<file path="config.mk">
export PLATFORM = asap7
export DESIGN_NAME = next_pc_unit_flat
export DESIGN_NICKNAME = d
export VERILOG_FILES = /design/src/rtl/next_pc_unit_pkg.sv /design/src/rtl/next_pc_unit_if.sv /design/src/rtl/next_pc_unit_ras_stack.sv /design/src/rtl/next_pc_unit.sv /design/src/flat_wrapper.sv
export SDC_FILE = /design/constraint.sdc
export NUM_CORES = 1
export LEC_CHECK = 0
export ABC_AREA = 1
export BUFFER_PORTS_ARGS = -buffer_cell BUFx2_ASAP7_75t_R
export CORE_UTILIZATION = 44
export CORNER = BC
export CTS_CLUSTER_DIAMETER = 10
export CTS_CLUSTER_SIZE = 25
export DETAILED_ROUTE_END_ITERATION = 8
export GPL_TIMING_DRIVEN = 0
export PLACE_DENSITY = 0.78
export SKIP_CTS_REPAIR_TIMING = 1
export SLEW_MARGIN = 5
export SYNTH_ARGS = -nofsm -noshare
export SYNTH_HDL_FRONTEND = slang
export SYNTH_SLANG_ARGS = --single-unit
export TNS_END_PERCENT = 1
</file>
<file path="constraint.sdc">
# times in ps, capacitances in fF
create_clock -name clk -period 820 [get_ports clk]
set_input_delay 123 -clock clk [delete_from_list [all_inputs] [get_ports clk]]
set_output_delay 123 -clock clk [all_outputs]
set_load 0.5 [all_outputs]
</file>
<file path="src/rtl/next_pc_unit_pkg.sv">
// Shared definitions for the next-PC unit: EX control-instruction kinds and default widths.
package next_pc_unit_pkg;

    localparam int PC_W_DEF   = 16;
    localparam int DISP_W_DEF = 11;

    // Encoding 3 is reserved and resolves like a not-taken branch.
    typedef enum logic [1:0] {
        KIND_BR   = 2'd0,
        KIND_JREL = 2'd1,
        KIND_JREG = 2'd2,
        KIND_RSVD = 2'd3
    } ex_kind_e;

endpackage

</file>
<file path="src/rtl/next_pc_unit_if.sv">
// Fetch/execute signal bundle between the pipeline (master) and the next-PC unit (slave).
interface next_pc_unit_if #(
    parameter int PC_W   = 16,
    parameter int DISP_W = 11
);
    logic              stall;
    logic              f_call;
    logic              f_ret;
    logic              ex_valid;
    logic [1:0]        ex_kind;
    logic              ex_taken;
    logic [PC_W-1:0]   ex_pc2;
    logic [PC_W-1:0]   ex_imm;
    logic [DISP_W-1:0] ex_disp;
    logic [PC_W-1:0]   ex_reg;
    logic [PC_W-1:0]   ex_pred;
    logic [PC_W-1:0]   pc;
    logic [PC_W-1:0]   pc_plus2;
    logic              flush;
    logic              ras_empty;

    modport master (
        output stall, f_call, f_ret, ex_valid, ex_kind, ex_taken,
               ex_pc2, ex_imm, ex_disp, ex_reg, ex_pred,
        input  pc, pc_plus2, flush, ras_empty
    );

    modport slave (
        input  stall, f_call, f_ret, ex_valid, ex_kind, ex_taken,
               ex_pc2, ex_imm, ex_disp, ex_reg, ex_pred,
        output pc, pc_plus2, flush, ras_empty
    );
endinterface

</file>
<file path="src/rtl/next_pc_unit_ras_stack.sv">
// Circular return-address stack: a push when full overwrites the oldest entry and keeps the count saturated.
module ras_stack #(
    parameter int W     = 16,
    parameter int DEPTH = 4
) (
    input  logic         clk,
    input  logic         rst,
    input  logic         push,
    input  logic         pop,
    input  logic [W-1:0] din,
    output logic [W-1:0] top,
    output logic         empty,
    output logic         full
);
    localparam int PTR_W = $clog2(DEPTH);

    logic [PTR_W-1:0] ptr;
    logic [PTR_W-1:0] ptr_m1;
    logic [PTR_W:0]   count;
    logic [W-1:0]     mem [DEPTH];

    // ptr addresses the next free slot, so the top lives one below it.
    assign ptr_m1 = ptr - PTR_W'(1);
    assign top    = mem[ptr_m1];
    assign empty  = (count == '0);
    assign full   = (count == (PTR_W+1)'(DEPTH));

    always_ff @(posedge clk or posedge rst) begin
        if (rst) begin
            ptr   <= '0;
            count <= '0;
        end else if (push) begin
            ptr <= ptr + PTR_W'(1);
            if (!full) begin
                count <= count + (PTR_W+1)'(1);
            end
        end else if (pop && !empty) begin
            ptr   <= ptr_m1;
            count <= count - (PTR_W+1)'(1);
        end
    end

    always_ff @(posedge clk) begin
        if (push) begin
            mem[ptr] <= din;
        end
    end
endmodule

</file>
<file path="src/rtl/next_pc_unit.sv">
// Fetch PC generator: EX redirect on mispredict, stall hold, optional RAS return prediction.
// Define NEXT_PC_RAS_EN to build with the return-address stack; otherwise calls/returns are ignored.
module next_pc_unit
    import next_pc_unit_pkg::*;
#(
    parameter int PC_W      = PC_W_DEF,
    parameter int DISP_W    = DISP_W_DEF,
    parameter int RAS_DEPTH = 4,
    parameter int RESET_PC  = 0
) (
    input logic            clk,
    input logic            rst,
    next_pc_unit_if.slave  bus
);
    logic [PC_W-1:0] pc_p0;
    logic [PC_W-1:0] pc_plus2;
    logic [PC_W-1:0] target;
    logic [PC_W-1:0] pc_next;
    logic [PC_W-1:0] ras_top;
    logic            flush;
    logic            ras_empty;
    logic            take_ret;

    function automatic logic [PC_W-1:0] resolve_target(
        input logic [1:0]               kind,
        input logic                     taken,
        input logic [PC_W-1:0]          pc2,
        input logic [PC_W-1:0]          imm,
        input logic [PC_W-1:0]          reg_tgt,
        input logic signed [DISP_W-1:0] disp
    );
        logic signed [PC_W-1:0] disp_ext;
        logic [PC_W-1:0]        result;
        disp_ext = PC_W'(disp);
        result   = pc2;
        case (ex_kind_e'(kind))
            KIND_BR:   result = taken ? pc2 + imm : pc2;
            KIND_JREL: result = pc2 + PC_W'(disp_ext);
            KIND_JREG: result = reg_tgt;
            default:   result = pc2;
        endcase
        return result;
    endfunction

    assign pc_plus2 = pc_p0 + PC_W'(2);
    assign target   = resolve_target(bus.ex_kind, bus.ex_taken, bus.ex_pc2,
                                     bus.ex_imm, bus.ex_reg, bus.ex_disp);
    assign flush    = bus.ex_valid && (target != bus.ex_pred);

`ifdef NEXT_PC_RAS_EN
    logic push;
    logic pop;
    logic unused_full;

    // A simultaneous call and return behaves as a call only.
    assign push     = bus.f_call && !flush && !bus.stall;
    assign pop      = bus.f_ret && !bus.f_call && !flush && !bus.stall && !ras_empty;
    assign take_ret = pop;

    ras_stack #(
        .W     (PC_W),
        .DEPTH (RAS_DEPTH)
    ) u_ras (
        .clk   (clk),
        .rst   (rst),
        .push  (push),
        .pop   (pop),
        .din   (pc_plus2),
        .top   (ras_top),
        .empty (ras_empty),
        .full  (unused_full)
    );
`else
    logic unused_ras;

    assign unused_ras = ^{bus.f_call, bus.f_ret};
    assign ras_empty  = 1'b1;
    assign ras_top    = '0;
    assign take_ret   = 1'b0;
`endif

    always_comb begin
        pc_next = pc_plus2;
        if (flush) begin
            pc_next = target;
        end else if (bus.stall) begin
            pc_next = pc_p0;
        end else if (take_ret) begin
            pc_next = ras_top;
        end
    end

    // Fetch PC register boundary
    always_ff @(posedge clk or posedge rst) begin
        if (rst) begin
            pc_p0 <= PC_W'(RESET_PC);
        end else begin
            pc_p0 <= pc_next;
        end
    end

    assign bus.pc        = pc_p0;
    assign bus.pc_plus2  = pc_plus2;
    assign bus.flush     = flush;
    assign bus.ras_empty = ras_empty;
endmodule
</file>
<file path="src/flat_wrapper.sv">
// flat-port wrapper written by rule: the top's interface ports become plain ports
module next_pc_unit_flat import next_pc_unit_pkg::*;
#(
    parameter int PC_W      = PC_W_DEF,
    parameter int DISP_W    = DISP_W_DEF,
    parameter int RAS_DEPTH = 4,
    parameter int RESET_PC  = 0
)
  (clk, rst, bus_stall, bus_f_call, bus_f_ret, bus_ex_valid, bus_ex_kind, bus_ex_taken, bus_ex_pc2, bus_ex_imm, bus_ex_disp, bus_ex_reg, bus_ex_pred, bus_pc, bus_pc_plus2, bus_flush, bus_ras_empty);
  next_pc_unit_if #(.PC_W(PC_W), .DISP_W(DISP_W)) bus_i ();
  input logic clk;
  input logic rst;
  input wire logic [$bits(bus_i.stall)-1:0] bus_stall;
  input wire logic [$bits(bus_i.f_call)-1:0] bus_f_call;
  input wire logic [$bits(bus_i.f_ret)-1:0] bus_f_ret;
  input wire logic [$bits(bus_i.ex_valid)-1:0] bus_ex_valid;
  input wire logic [$bits(bus_i.ex_kind)-1:0] bus_ex_kind;
  input wire logic [$bits(bus_i.ex_taken)-1:0] bus_ex_taken;
  input wire logic [$bits(bus_i.ex_pc2)-1:0] bus_ex_pc2;
  input wire logic [$bits(bus_i.ex_imm)-1:0] bus_ex_imm;
  input wire logic [$bits(bus_i.ex_disp)-1:0] bus_ex_disp;
  input wire logic [$bits(bus_i.ex_reg)-1:0] bus_ex_reg;
  input wire logic [$bits(bus_i.ex_pred)-1:0] bus_ex_pred;
  output wire logic [$bits(bus_i.pc)-1:0] bus_pc;
  output wire logic [$bits(bus_i.pc_plus2)-1:0] bus_pc_plus2;
  output wire logic [$bits(bus_i.flush)-1:0] bus_flush;
  output wire logic [$bits(bus_i.ras_empty)-1:0] bus_ras_empty;
  assign bus_i.stall = bus_stall;
  assign bus_i.f_call = bus_f_call;
  assign bus_i.f_ret = bus_f_ret;
  assign bus_i.ex_valid = bus_ex_valid;
  assign bus_i.ex_kind = bus_ex_kind;
  assign bus_i.ex_taken = bus_ex_taken;
  assign bus_i.ex_pc2 = bus_ex_pc2;
  assign bus_i.ex_imm = bus_ex_imm;
  assign bus_i.ex_disp = bus_ex_disp;
  assign bus_i.ex_reg = bus_ex_reg;
  assign bus_i.ex_pred = bus_ex_pred;
  assign bus_pc = bus_i.pc;
  assign bus_pc_plus2 = bus_i.pc_plus2;
  assign bus_flush = bus_i.flush;
  assign bus_ras_empty = bus_i.ras_empty;
  next_pc_unit #(.PC_W(PC_W), .DISP_W(DISP_W), .RAS_DEPTH(RAS_DEPTH), .RESET_PC(RESET_PC)) u_core (.clk(clk), .rst(rst), .bus(bus_i));
endmodule
</file>
* Yosys cells after proc, flatten, opt, wreduce, memory -nomap -nowiden
Cells that the tools add are included.
** Cells by class
- Shifts and indexed selects :: 0
- Equality and inequality tests :: 4
- Multiply operators :: 0
- Bitwise logic cells :: 0
- Divide/modulo/power cells :: 0
- Order comparisons :: 0
- Reduce and logical (&&, ||, !) cells :: 2
- Add/subtract/negate cells :: 3
- Multiplexer cells :: 4
** Operators by type and width (number)
- 16-bit 2-to-1 mux :: 3
- 16-bit case mux with 3 select lines :: 1
- 16-bit adder :: 2
- 16-bit by 2-bit adder with 16-bit output (second input constant) :: 1
- 16-bit inequality test :: 1
- 2-bit by 1-bit == test with 1-bit output (second input constant) :: 1
- 2-bit == test (second input constant) :: 1
- 2-bit zero test :: 1
- 2-bit by 1-bit inequality test with 1-bit output (second input constant) :: 1
- 1-bit logical AND :: 1
** Word-level totals
- Memory bits (read-only) :: 0
- Bits in registers :: 16
- Memory bits (writable) :: 0
- Output and inout port bits :: 34
- Memories :: 0
- Latch bits :: 0
- Input port bits :: 84

* Logic depth before layout (Yosys ltp)
Gate-level depths: netlist of run 1.
- Word-level depth :: 6
- Depth in mapped cells :: 21
- Depth with buffers taken out :: 19

* Worst setup path before layout of run 1
No wires, ideal clock.
- Kind :: in2out
- From :: in bus_ex_pc2[0]
- To :: out bus_flush
- Arrival :: 396.6 ps
- Setup slack :: 300.4 ps
- Cell stages on the path :: 19
- Data required time :: 697.0 ps
- Buffers on the path :: 2
- Cells stage by stage :: NAND2x1 > INVx1 > FAx1 > INVx1 > NAND2x1 > AOI21x1 > AOI21x1 > OAI21x1 > AND2x2 > OAI21x1 > NOR2x1 > XOR2x1 > OAI21x1 > NOR2x2 > NAND2x1 > OAI21x1 > BUFx12f > BUFx12f > INVx1
** On the way
- Longest elaborated chain between the ends :: 5
** Ends and longest elaborated chain
- from (decl) :: RTL line flat_wrapper.sv:19 : input wire logic [$bits(bus_i.ex_pc2)-1:0] bus_ex_pc2;
- 16-bit adder :: RTL line next_pc_unit.sv:37 : KIND_BR: result = taken ? pc2 + imm : pc2;
- 16-bit 2-to-1 mux :: RTL line next_pc_unit.sv:37
- 16-bit case mux with 3 select lines (*) :: RTL line next_pc_unit.sv:36 : case (ex_kind_e'(kind))
- 16-bit inequality test (*) :: RTL line next_pc_unit.sv:48 : assign flush = bus.ex_valid && (target != bus.ex_pred);
- 1-bit logical AND (*) :: RTL line next_pc_unit.sv:48
- to (decl) :: RTL line flat_wrapper.sv:26 : output wire logic [$bits(bus_i.flush)-1:0] bus_flush;
Every way passes the cells marked *; elsewhere a longest branch is shown, timed or not.

* Final worst setup path of run 1
Same ends and word-level chain as after synthesis.

==> summary.md, run 1 <==
| Metric | Value |
|---|---|
| Status | completed |
| Crit path max-delay cell type | FAx1 |
| Flops & latches, synth | 16 |
| Sw frac | 50.59% |
| Antenna viol nets, final | 0 |
| M2 Wirelength | between 600 and 700 um |
| Crit path max-delay family | buffers and inverters |
| TNS Setup | 0 ps |
| Synth warn | 1 |
| Cell count after synthesis | between 800 and 900 |
| Max VDD drop | 0.8234 mV |
| CTS Buffer Depth | 2 |
| Placeable Area | 200.2 um^2 |
| CTS clk-pin slew, worst paths | about 15 ps |
| Relative slew margins | just under 70% |
| Skew-Pair Late Insertion Delay | roughly 38 ps |
| Final worst clock skew | between 1.5 and 2 ps |
| Antenna Cells | 0 |
| Number of flip-flops under the largest register name | 16 |
| Max Freq | 1722 MHz |
| Worst hold path class | reg -> reg |
| First-pass GRT wire length | between 3000 and 4000 um |
| Combinational power share | around 80% |
| Worst Path Buf+Inv | 7 |
| Arr. time, crit path | roughly 460 ps |
| Fraction of layout cells with a size suffix above 1 | about 30% |
| Die Width | between 15 and 20 um |
| Clock power share | approximately 8.8% |
| Final worst path period share | between 70% and 80% |
| Drt via density | 6.404 |
| Int Pwr | ~140 uW |
| Endpoints failing setup | 0 |
| Worst Path Max Fanout | 10 |
| Die ar. | between 200 and 300 um^2 |
| Quantity of I/O buffers inserted on ports | 100 |
| CTS tree | built |
| Drt wl/cell | 1.746 um |
| Initial core utilization | 45.14% |
| CTS buffer count | 3 |
| Detail Route M4 WL | approximately 170 um |
| Max Slew Vio Count | 0 |
| Post-Layout Cell Count | about 1000 |
| Grt total ovfl | 0 |
| IO Pins | ~120 |
| Largest net degree at the start of global routing | 17 |
| Unique masters post-synth | 35 |
| Crit path kind | in -> out |
| Vias in the first global route | roughly 6400 |
| Area grow syn2layout | 12.73% |
| Placement Rows | 52 |
| P_sw | approximately 140 uW |
| Die height | 16.33 um |
| RePlAce Congestion | approximately 0.55 |
| DRC | 0 |
| Max-Cap Viols | 0 |
| Worst-margin pin slew | approximately 100 ps |
| RSZ-0062 raised after global routing | no |
| Worst path most repeated cell | OAI21x1 |
| Mapped Area | approximately 90 um^2 |
| Hpwl dp | between 1500 and 2000 um |
| Tmin final | about 580 ps |
| Power per Cell Area | around 2700 mW/mm^2 |
| CP cell instances | BUFx2 > NAND2x1 > INVx1 > FAx1 > INVx1 > NAND2x1 > AOI21x1 > AOI21x1 > OAI21x1 > AND2x2 > OAI21x1 > NOR2x1 > XOR2x1 > OAI21x1 > NOR2x2 > NAND2x1 > OAI21x1 > BUFx12f > BUFx12f > INVx1 > BUFx2 |
| CP Capture Type | output pin |
| Root buf cell | BUFx4 |
| Vias | approximately 6700 |
| DR pass1 iterations | 4 |
| DR WL M3 | 906 um |
| Placed cells | ~1000 |
| Leak | ~62 nW |
| Nets | just over 1000 |
| Final hold viol count | 0 |
| Reg power frac | around 13% |
| Num Clock Sinks | 16 |
| Critical path startpoint category | primary input |
| Tot GR Track Use | around 8.5% |
| Syn Area/Cell | 0.1099 um^2 |
| Post-Route WL | 1826 um |
| CP max stage delay | ~25 ps |
| Drt first-iter violations | 63 |
| H-tree Lvls | 1 |
| Required @ worst endpoint | ~700 ps |
| Register area share after synthesis | under 10% |
## power groups by stage
stage / Clock, mW / Sequential (mW) / Combinational (mW)
after detailed placement: 0 / 0.0348 / 0.217
after global placement: 0 / 0.0347 / 0.215
after global routing: 0.0250 / 0.0345 / 0.227
final: 0.0241 / 0.0342 / 0.216
after floorplan: 0 / 0.0345 / 0.180
after CTS: 0.0242 / 0.0342 / 0.217
## area by class of cell
type                       count  area (um^2)
multi-input combinational    632        74.14
buffer                        34        3.893
clock buffer                   4       0.4811
tap                          104        3.033
tie                           17       0.7436
inverter                     139        6.211
sequential                    16        6.065
timing repair buffer         100        7.290
fill                        1127        98.30
## final timing paths
path                                  startpoint                 to  slack (ps)  cells after the start
worst max-delay path               bus_ex_pc2[0]          bus_flush         239                     21
worst min register to register  u_core.bus.pc[0]   u_core.bus.pc[0]          53                      3
worst min-delay path            u_core.bus.pc[0]   u_core.bus.pc[0]          53                      3
min in group asynchronous                    rst   u_core.bus.pc[2]         105                      2
worst max register to register  u_core.bus.pc[1]  u_core.bus.pc[15]         500                     18
max in group asynchronous                    rst  u_core.bus.pc[14]         695                      2
## placed cells by master (no fill, tap or decap), drive strengths merged
master / n
OR2: 3
AO21: 20
NOR3: 12
XNOR2: 25
NAND3: 46
AOI211: 3
INV: 139
FA: 2
BUF: 138
AND3: 2
NOR2: 96
XOR2: 54
DFFASRHQN: 16
AO22: 11
TIEHI: 17
OAI22: 4
AOI21: 80
OAI21: 99
AND2: 20
NAND2: 147
AOI22: 1
MAJ: 1
OA21: 6
## cell usage after synthesis
library cell	n	area share, %
NAND2x1	135	13
INVx1	130	6.3
OAI21x1	99	13
NOR2x1	85	8.2
AOI21x1	80	10
XOR2x2	50	8.9
NAND3x1	40	7.1
XNOR2x2	22	3.9
AND2x2	20	1.9
AO21x1	19	1.8
DFFASRHQNx1	16	6.7
BUFx2	12	0.97
NAND2x2	12	1.9
NOR3x1	12	2.1
AO22x1	11	1.6
NOR2x2	11	1.8
BUFx6f	10	1.6
INVx2	9	0.58
NAND3x2	6	1.9
OA21x2	6	0.68
BUFx4f	5	0.65
BUFx3	4	0.39
OAI22x1	4	0.65
XOR2x1	4	0.77
AOI211x1	3	0.58
OR2x2	3	0.29
XNOR2x1	3	0.58
AND3x1	2	0.19
BUFx12f	2	0.58
FAx1	2	0.45
AO21x2	1	0.11
AOI22x1	1	0.16
BUFx4	1	0.11
MAJx2	1	0.15
TIEHIx1	1	0.048
## worst min-delay path: cells and delay by family (launching register included)
kind	cells	cell delay (ps)
and+or+nand+nor	1	10
AOI/OAI and AO/OA	1	5
buffers and inverters	1	12
DFF	1	38
## cell families (layout without fill, tap and decap cells)
group                    count (synthesis)  count (layout)  share of synthesized area, %
AO/OA/AOI/OAI                          224             224                         28.72
XOR/XNOR                                79              79                         14.14
adder cells (fa/ha/maj)                  3               3                        0.5971
buffers and inverters                  173             277                         11.18
flip-flops                              16              16                         6.713
other                                    1              17                       0.04841
AND/OR/NAND/NOR                        326             326                         38.60
## per-layer routing
metal	global-route usage, %	vias up	share of wire [%]
M7	0	-	0
M2	19.11	3575	37
M1	-	2799	-
M4	2.371	63	9.5
M3	17.71	262	50
M5	1.862	0	3.6
M6	0	0	0
## stage by stage
stage                     utilization, %  power, mW  worst slack, ps  area (um^2)  hold WS [ps]
after global routing               50.89     0.2863            224.7        101.9         55.67
after floorplan                        -     0.2142            300.4        91.05         50.54
final                              50.89     0.2743            239.2        101.9         53.06
after CTS                          50.89     0.2757            242.4        101.9         53.98
after detailed placement           50.65     0.2518            241.8        101.4         53.55
after global placement             50.65     0.2497            244.2        101.4         53.22
Note: power is estimated with default switching activity, not from simulation.
==> inputs of run 2 (changes only) <==
Settings changed: PLACE_DENSITY 0.78 to 0.81.
Clock period 820 ps to 470 ps, I/O delays scaled along.
==> run 2 against run 1 <==
Against the previous run: clock skew decreased by 0.56 ps; worst hold slack got worse by 1.3 ps; first-iteration DRC count decreased by 4.8%; sequential power increased by 75%; via count increased by 1.6%; sequential cell count unchanged.
==> summary.md, run 2 (same netlist as run 1, synthesis figures left out) <==
| Metric | Value |
|---|---|
| Status | completed (unchanged) |
| Antenna viol nets, final | 0 (unchanged) |
| H-tree Lvls | 1 (unchanged) |
| RSZ-0062 raised after global routing | no (unchanged) |
| P_sw | 244.6 uW (was 138.7 uW) |
| Critical path startpoint category | primary input (unchanged) |
| Tmin final | around 450 ps |
| Crit path kind | in -> out (unchanged) |
| Hpwl dp | 1718 um (was 1686 um) |
| Final worst path period share | a little over nine tenths |
| Pre-CTS worst setup slack | -4.492 ps (was 241.8 ps) |
| Max Freq | between 2000 and 2500 MHz |
| Leak | 63.06 nW (was 62.22 nW) |
| Drt wl/cell | 1.797 um (was 1.746 um) |
| Placement Rows | 52 (unchanged) |
| Num Clock Sinks | 16 (unchanged) |
| Int Pwr | 230.7 uW (was 135.5 uW) |
| CP Capture Type | output pin (unchanged) |
| Fin Hold WS | 51.75 ps (was 53.06 ps) |
| Die ar. | 266.6 um^2 (unchanged) |
| Max-Cap Viols | 0 (unchanged) |
| First-pass GRT wire length | 3054 um (was 3003 um) |
| Root buf cell | BUFx4 (unchanged) |
| DR pass1 iterations | 4 (unchanged) |
| Worst-margin pin slew | 101.3 ps (was 104.5 ps) |
| Worst hold path class | in -> reg (was reg -> reg) |
| Most frequent cells in the layout | NAND2x1 (133), INVx1 (130), BUFx2 (112) (was NAND2x1 (135), INVx1 (130), BUFx2 (112)) |
| Max Slew Vio Count | 0 (unchanged) |
| Nets | 1039 (was 1029) |
| DR WL M3 | 964 um (was 906 um) |
| Reg2Reg Depth | 18 (unchanged) |
| Final hold viol count | 0 (unchanged) |
| Sw frac | 51.46% (was 50.59%) |
| Initial core utilization | 45.14% (unchanged) |
| IO Pins | 118 (unchanged) |
| Tot GR Track Use | 8.708% (was 8.510%) |
| M2 Wirelength | 662 um (was 680 um) |
| Placed cells | 1042 (unchanged) |
| Required @ worst endpoint | 400 ps (was 697 ps) |
| Leading cell type in the layout, fill and taps excluded | NAND2x1 (unchanged) |
| Power per Cell Area | 4627 mW/mm^2 (was 2693 mW/mm^2) |
| Placeable Area | 200.2 um^2 (unchanged) |
| CTS clk-pin slew, worst paths | 14 ps (was 15 ps) |
| Number of flip-flops under the largest register name | 16 (unchanged) |
| WHS Path Cells | 4 (was 3) |
| Vias in the first global route | 6624 (was 6445) |
| CTS tree | built (unchanged) |
| Arr. time, crit path | 384 ps (was 458 ps) |
| Final Power | 475.4 uW (was 274.3 uW) |
| Fraction of layout cells with a size suffix above 1 | 30.49% (was 29.62%) |
| Clock power share | 6.6% (was 8.8%) |
| Detail Route M4 WL | 191 um (was 174 um) |
| CTS buffer count | 3 (unchanged) |
| Drt via density | 6.449 (was 6.404) |
| Post-Route WL | 1896 um (was 1826 um) |
| Combinational power share | 80.9% (was 78.7%) |
| Grt total ovfl | 0 (unchanged) |
| Die Width | 16.33 um (unchanged) |
| Drt first-iter violations | 60 (was 63) |
| Area grow syn2layout | 13.70% (was 12.73%) |
| Vias | 6804 (was 6699) |
| Worst setup margin | 15.16 ps (was 239.2 ps) |
| Max VDD drop | 1.690 mV (was 0.8234 mV) |
| Endpoints failing setup | 0 (unchanged) |
| DRC | 0 (unchanged) |
| Worst Path Max Fanout | 10 (unchanged) |
| RePlAce Congestion | 0.5989 (was 0.5545) |
| Die height | 16.33 um (unchanged) |
| DP Area | 101.4 um^2 (unchanged) |
| Final worst clock skew | 1.029 ps (was 1.588 ps) |
| Quantity of I/O buffers inserted on ports | 100 (unchanged) |
| Relative slew margins | 68.36% (was 67.34%) |
| TNS Setup | 0 ps (unchanged) |
| Skew-Pair Late Insertion Delay | 37 ps (was 38 ps) |
| CTS Buffer Depth | 2 (unchanged) |
| Post-Layout Cell Count | 1055 (was 1046) |
| Fin area | 102.7 um^2 (was 101.9 um^2) |
| Reg power frac | 12.6% (was 12.5%) |
| Antenna Cells | 0 (unchanged) |
| Largest net degree at the start of global routing | 17 (unchanged) |
| Fin util | 51.33% (was 50.89%) |
run 2: cell count changes in the layout (fill, tap and decap cells not counted):
| cell | change |
|---|---|
| NAND2x1 | -2 |
| AND2x4 | +1 |
| NAND2x2 | +2 |
| BUFx8 | -1 |
| AND2x2 | -1 |
| BUFx3 | +10 |
run 2: layer usage:
metal  track usage (%)  vias up  share of wire, %
M7                   0        -                 0
M5               2.138        2               4.0
M4               2.357       64                10
M3               18.84      314                51
M1                   -     2817                 -
M6                   0        0             0.053
M2               18.55     3607                35
run 2: layout make-up:
type                            count  area [um^2]
Tap cell                          104        3.033
Fill cell                        1099        97.42
Inverter                          139        6.211
Multi-Input combinational cell    632        74.31
Clock buffer                        3       0.3062
Timing Repair Buffer              110        8.165
Buffer                             34        3.893
Sequential cell                    16        6.065
Tie cell                           17       0.7436
run 2: path summary, 6_finish.rpt:
path | startpoint | to | slack (ps)
setup / recovery | bus_ex_pc2[0] | bus_flush | 15
setup reg to reg | u_core.bus.pc[1] | u_core.bus.pc[15] | 153
hold / removal | bus_ex_valid | u_core.bus.pc[14] | 52
min in group asynchronous | rst | u_core.bus.pc[1] | 55
hold reg to reg | u_core.bus.pc[0] | u_core.bus.pc[0] | 54
max in group asynchronous | rst | u_core.bus.pc[15] | 399
run 2: worst max-delay path: stages:
cell and delay, ps:
BUFx2 18, NAND2x2 13, INVx1 11, FAx1 21
INVx1 14, NAND2x1 13, AOI21x1 15, AO21x1 22
AND2x2 17, OAI21x1 11, NOR2x1 14, XOR2x2 30
OAI21x1 12, NOR2x2 13, NAND2x1 8, OAI21x1 14
BUFx12f 18, BUFx12f 18, INVx1 7, BUFx2 13
run 2: power by group through the flow:
stage	Sequential, mW	Clock (mW)	Combinational [mW]
after global placement	0.0605	0	0.376
after detailed placement	0.0607	0	0.380
after CTS	0.0597	0.0312	0.381
final	0.0597	0.0312	0.385
after floorplan	0.0602	0	0.313
after global routing	0.0601	0.0327	0.402
==> inputs of run 3 (changes only) <==
Settings changed: BUFFER_PORTS_ARGS -buffer_cell BUFx2_ASAP7_75t_R to unset, DONT_BUFFER_PORTS set to 1, PLACE_DENSITY 0.81 to 0.75.
==> run 3 against run 2 <==
Against the previous run: largest power group unchanged; cell count decreased by 10%; routed wire length decreased by 8.1%; fmax increased by 2.8%; clock power increased by 34%; setup slack improved by 12 ps.
==> summary.md, run 3 (same netlist as run 1, synthesis figures left out) <==
| Metric | Value |
|---|---|
| Status | completed (unchanged) |
| Die ar. | 266.6 um^2 (unchanged) |
| Drt wl/cell | 1.841 um (was 1.797 um) |
| Worst Path Buf+Inv | 5 (was 7) |
| Placement Rows | 52 (unchanged) |
| Max-Cap Viols | 0 (unchanged) |
| Final hold viol count | 0 (unchanged) |
| Critical path startpoint category | primary input (unchanged) |
| Post-Layout Cell Count | 946 (was 1055) |
| Nets | 929 (was 1039) |
| Most frequent cells in the layout | NAND2x1 (135), INVx1 (130), OAI21x1 (99) (was NAND2x1 (133), INVx1 (130), BUFx2 (112)) |
| Worst path most repeated cell | OAI21x1 |
| CP cell instances | NAND2x1 > INVx1 > FAx1 > INVx1 > NAND2x1 > AOI21x1 > AOI21x1 > OAI21x1 > AND2x2 > OAI21x1 > NOR2x1 > XOR2x1 > OAI21x1 > NOR2x2 > NAND2x1 > OAI21x1 > BUFx12f > BUFx12f > INVx1 (was BUFx2 > NAND2x2 > INVx1 > FAx1 > INVx1 > NAND2x1 > AOI21x1 > AO21x1 > AND2x2 > OAI21x1 > NOR2x1 > XOR2x2 > OAI21x1 > NOR2x2 > NAND2x1 > OAI21x1 > BUFx12f > BUFx12f > INVx1 > BUFx2) |
| Placeable Area | 200.2 um^2 (unchanged) |
| Root buf cell | BUFx4 (unchanged) |
| M2 Use GR | 18.38% (was 18.55%) |
| CP max stage delay | 25 ps (was 30 ps) |
| Arr. time, crit path | 372 ps (was 384 ps) |
| DP Area | 94.08 um^2 (was 101.4 um^2) |
| CTS Buffer Depth | 2 (unchanged) |
| Die Width | 16.33 um (unchanged) |
| Fin area | 94.57 um^2 (was 102.7 um^2) |
| H-tree Lvls | 1 (unchanged) |
| DR pass1 iterations | 4 (unchanged) |
| Fraction of layout cells with a size suffix above 1 | 21.26% (was 30.49%) |
| Tmin final | 442.5 ps (was 454.8 ps) |
| Antenna viol nets, final | 0 (unchanged) |
| Hpwl dp | 1615 um (was 1718 um) |
| Crit path max-delay family | simple AND/OR/NAND/NOR gates (was buffers and inverters) |
| RSZ-0062 raised after global routing | no (unchanged) |
| Quantity of I/O buffers inserted on ports | 0 (was 100) |
| Grt total ovfl | 0 (unchanged) |
| Crit path kind | in -> out (unchanged) |
| IO Pins | 118 (unchanged) |
| Worst-margin pin slew | 102.0 ps (was 101.3 ps) |
| Tot GR Track Use | 8.055% (was 8.708%) |
| CTS tree | built (unchanged) |
| Relative slew margins | 68.12% (was 68.36%) |
| M3 usage | 15.37% (was 18.84%) |
| Final worst clock skew | 1.314 ps (was 1.029 ps) |
| Vias | 6270 (was 6804) |
| CTS clk-pin slew, worst paths | 15 ps (was 14 ps) |
| CTS buffer count | 3 (unchanged) |
| Post-Route WL | 1742 um (was 1896 um) |
| DRC | 0 (unchanged) |
| GRT busiest layer | M2 (was M3) |
| Placed cells | 942 (was 1042) |
| TNS Setup | 0 ps (unchanged) |
| Leading cell type in the layout, fill and taps excluded | NAND2x1 (unchanged) |
| Max Freq | 2260 MHz (was 2199 MHz) |
| Drt via density | 6.628 (was 6.449) |
| Final worst path period share | 94.14% (was 96.77%) |
| Initial core utilization | 45.14% (unchanged) |
| Antenna Cells | 0 (unchanged) |
| M4 Use GR | 1.986% (was 2.357%) |
| Max Slew Vio Count | 0 (unchanged) |
| Largest net degree at the start of global routing | 17 (unchanged) |
| Vias in the first global route | 5906 (was 6624) |
| Worst Path Max Fanout | 10 (unchanged) |
| Worst hold path class | in -> async (was in -> reg) |
| Skew-Pair Late Insertion Delay | 38 ps (was 37 ps) |
| Power per Cell Area | 4629 mW/mm^2 (was 4627 mW/mm^2) |
| Final Power | 437.8 uW (was 475.4 uW) |
| Num Clock Sinks | 16 (unchanged) |
| Endpoints failing setup | 0 (unchanged) |
| Crit path max-delay cell type | FAx1 (was XOR2x2) |
| Max VDD drop | 1.415 mV (was 1.690 mV) |
| Die height | 16.33 um (unchanged) |
| Required @ worst endpoint | 400 ps (about the same) |
| RePlAce Congestion | 0.5758 (was 0.5989) |
| CP Capture Type | output pin (unchanged) |
| First-pass GRT wire length | 2821 um (was 3054 um) |
| Number of flip-flops under the largest register name | 16 (unchanged) |
| Leak | 57.85 nW (was 63.06 nW) |
| Drt first-iter violations | 34 (was 60) |
| Area grow syn2layout | 4.664% (was 13.70%) |
-- run 3: cell count changes in the layout (fill, tap and decap cells not counted), sizes merged --
cell  delta
BUF    -109
-- run 3: power breakdown --
part           switching, mW  total (mW)  leakage (nW)  internal (mW)
Combinational          0.202       0.336          55.6          0.134
Sequential           0.00593      0.0596          1.91         0.0536
Clock                 0.0171      0.0419         0.381         0.0248
-- run 3: per-layer routing --
| metal | routed length (um) | share of wire (%) |
|---|---|---|
| M4 | 161 | 9.2 |
| M7 | 0 | 0 |
| M5 | 129 | 7.4 |
| M6 | 0 | 0 |
| M2 | 662 | 38 |
| M3 | 787 | 45 |
-- run 3: worst paths after layout --
check	from	endpoint	slack, ps	depth (start not counted)
min in group clk	bus_ex_valid	u_core.bus.pc[14]	51	4
worst min-delay path	rst	u_core.bus.pc[2]	40	1
worst min register to register	u_core.bus.pc[0]	u_core.bus.pc[0]	54	3
worst max register to register	u_core.bus.pc[1]	u_core.bus.pc[15]	148	18
worst max-delay path	bus_ex_pc2[0]	bus_flush	28	19
max in group asynchronous	rst	u_core.bus.pc[5]	411	1
-- run 3: cell type report --
class | instances | area, um^2
inverters | 139 | 6.211
tie cells | 17 | 0.7436
flip-flops and latches | 16 | 6.065
clock buffers | 4 | 0.4811
multi-input cells | 632 | 74.14
plain buffers | 34 | 3.893
well taps | 104 | 3.033
fillers | 1095 | 105.6
-- run 3: metrics by stage --
| stage | util [%] | hold WS (ps) | setup slack (ps) |
|---|---|---|---|
| after floorplan | - | 50.54 | 55.42 |
| after global placement | 47.01 | 54.20 | 32.71 |
| after detailed placement | 47.01 | 54.44 | 29.85 |
| after CTS | 47.25 | 42.82 | 28.98 |
| after global routing | 47.25 | 42.91 | 13.83 |
| final | 47.25 | 40.10 | 27.54 |
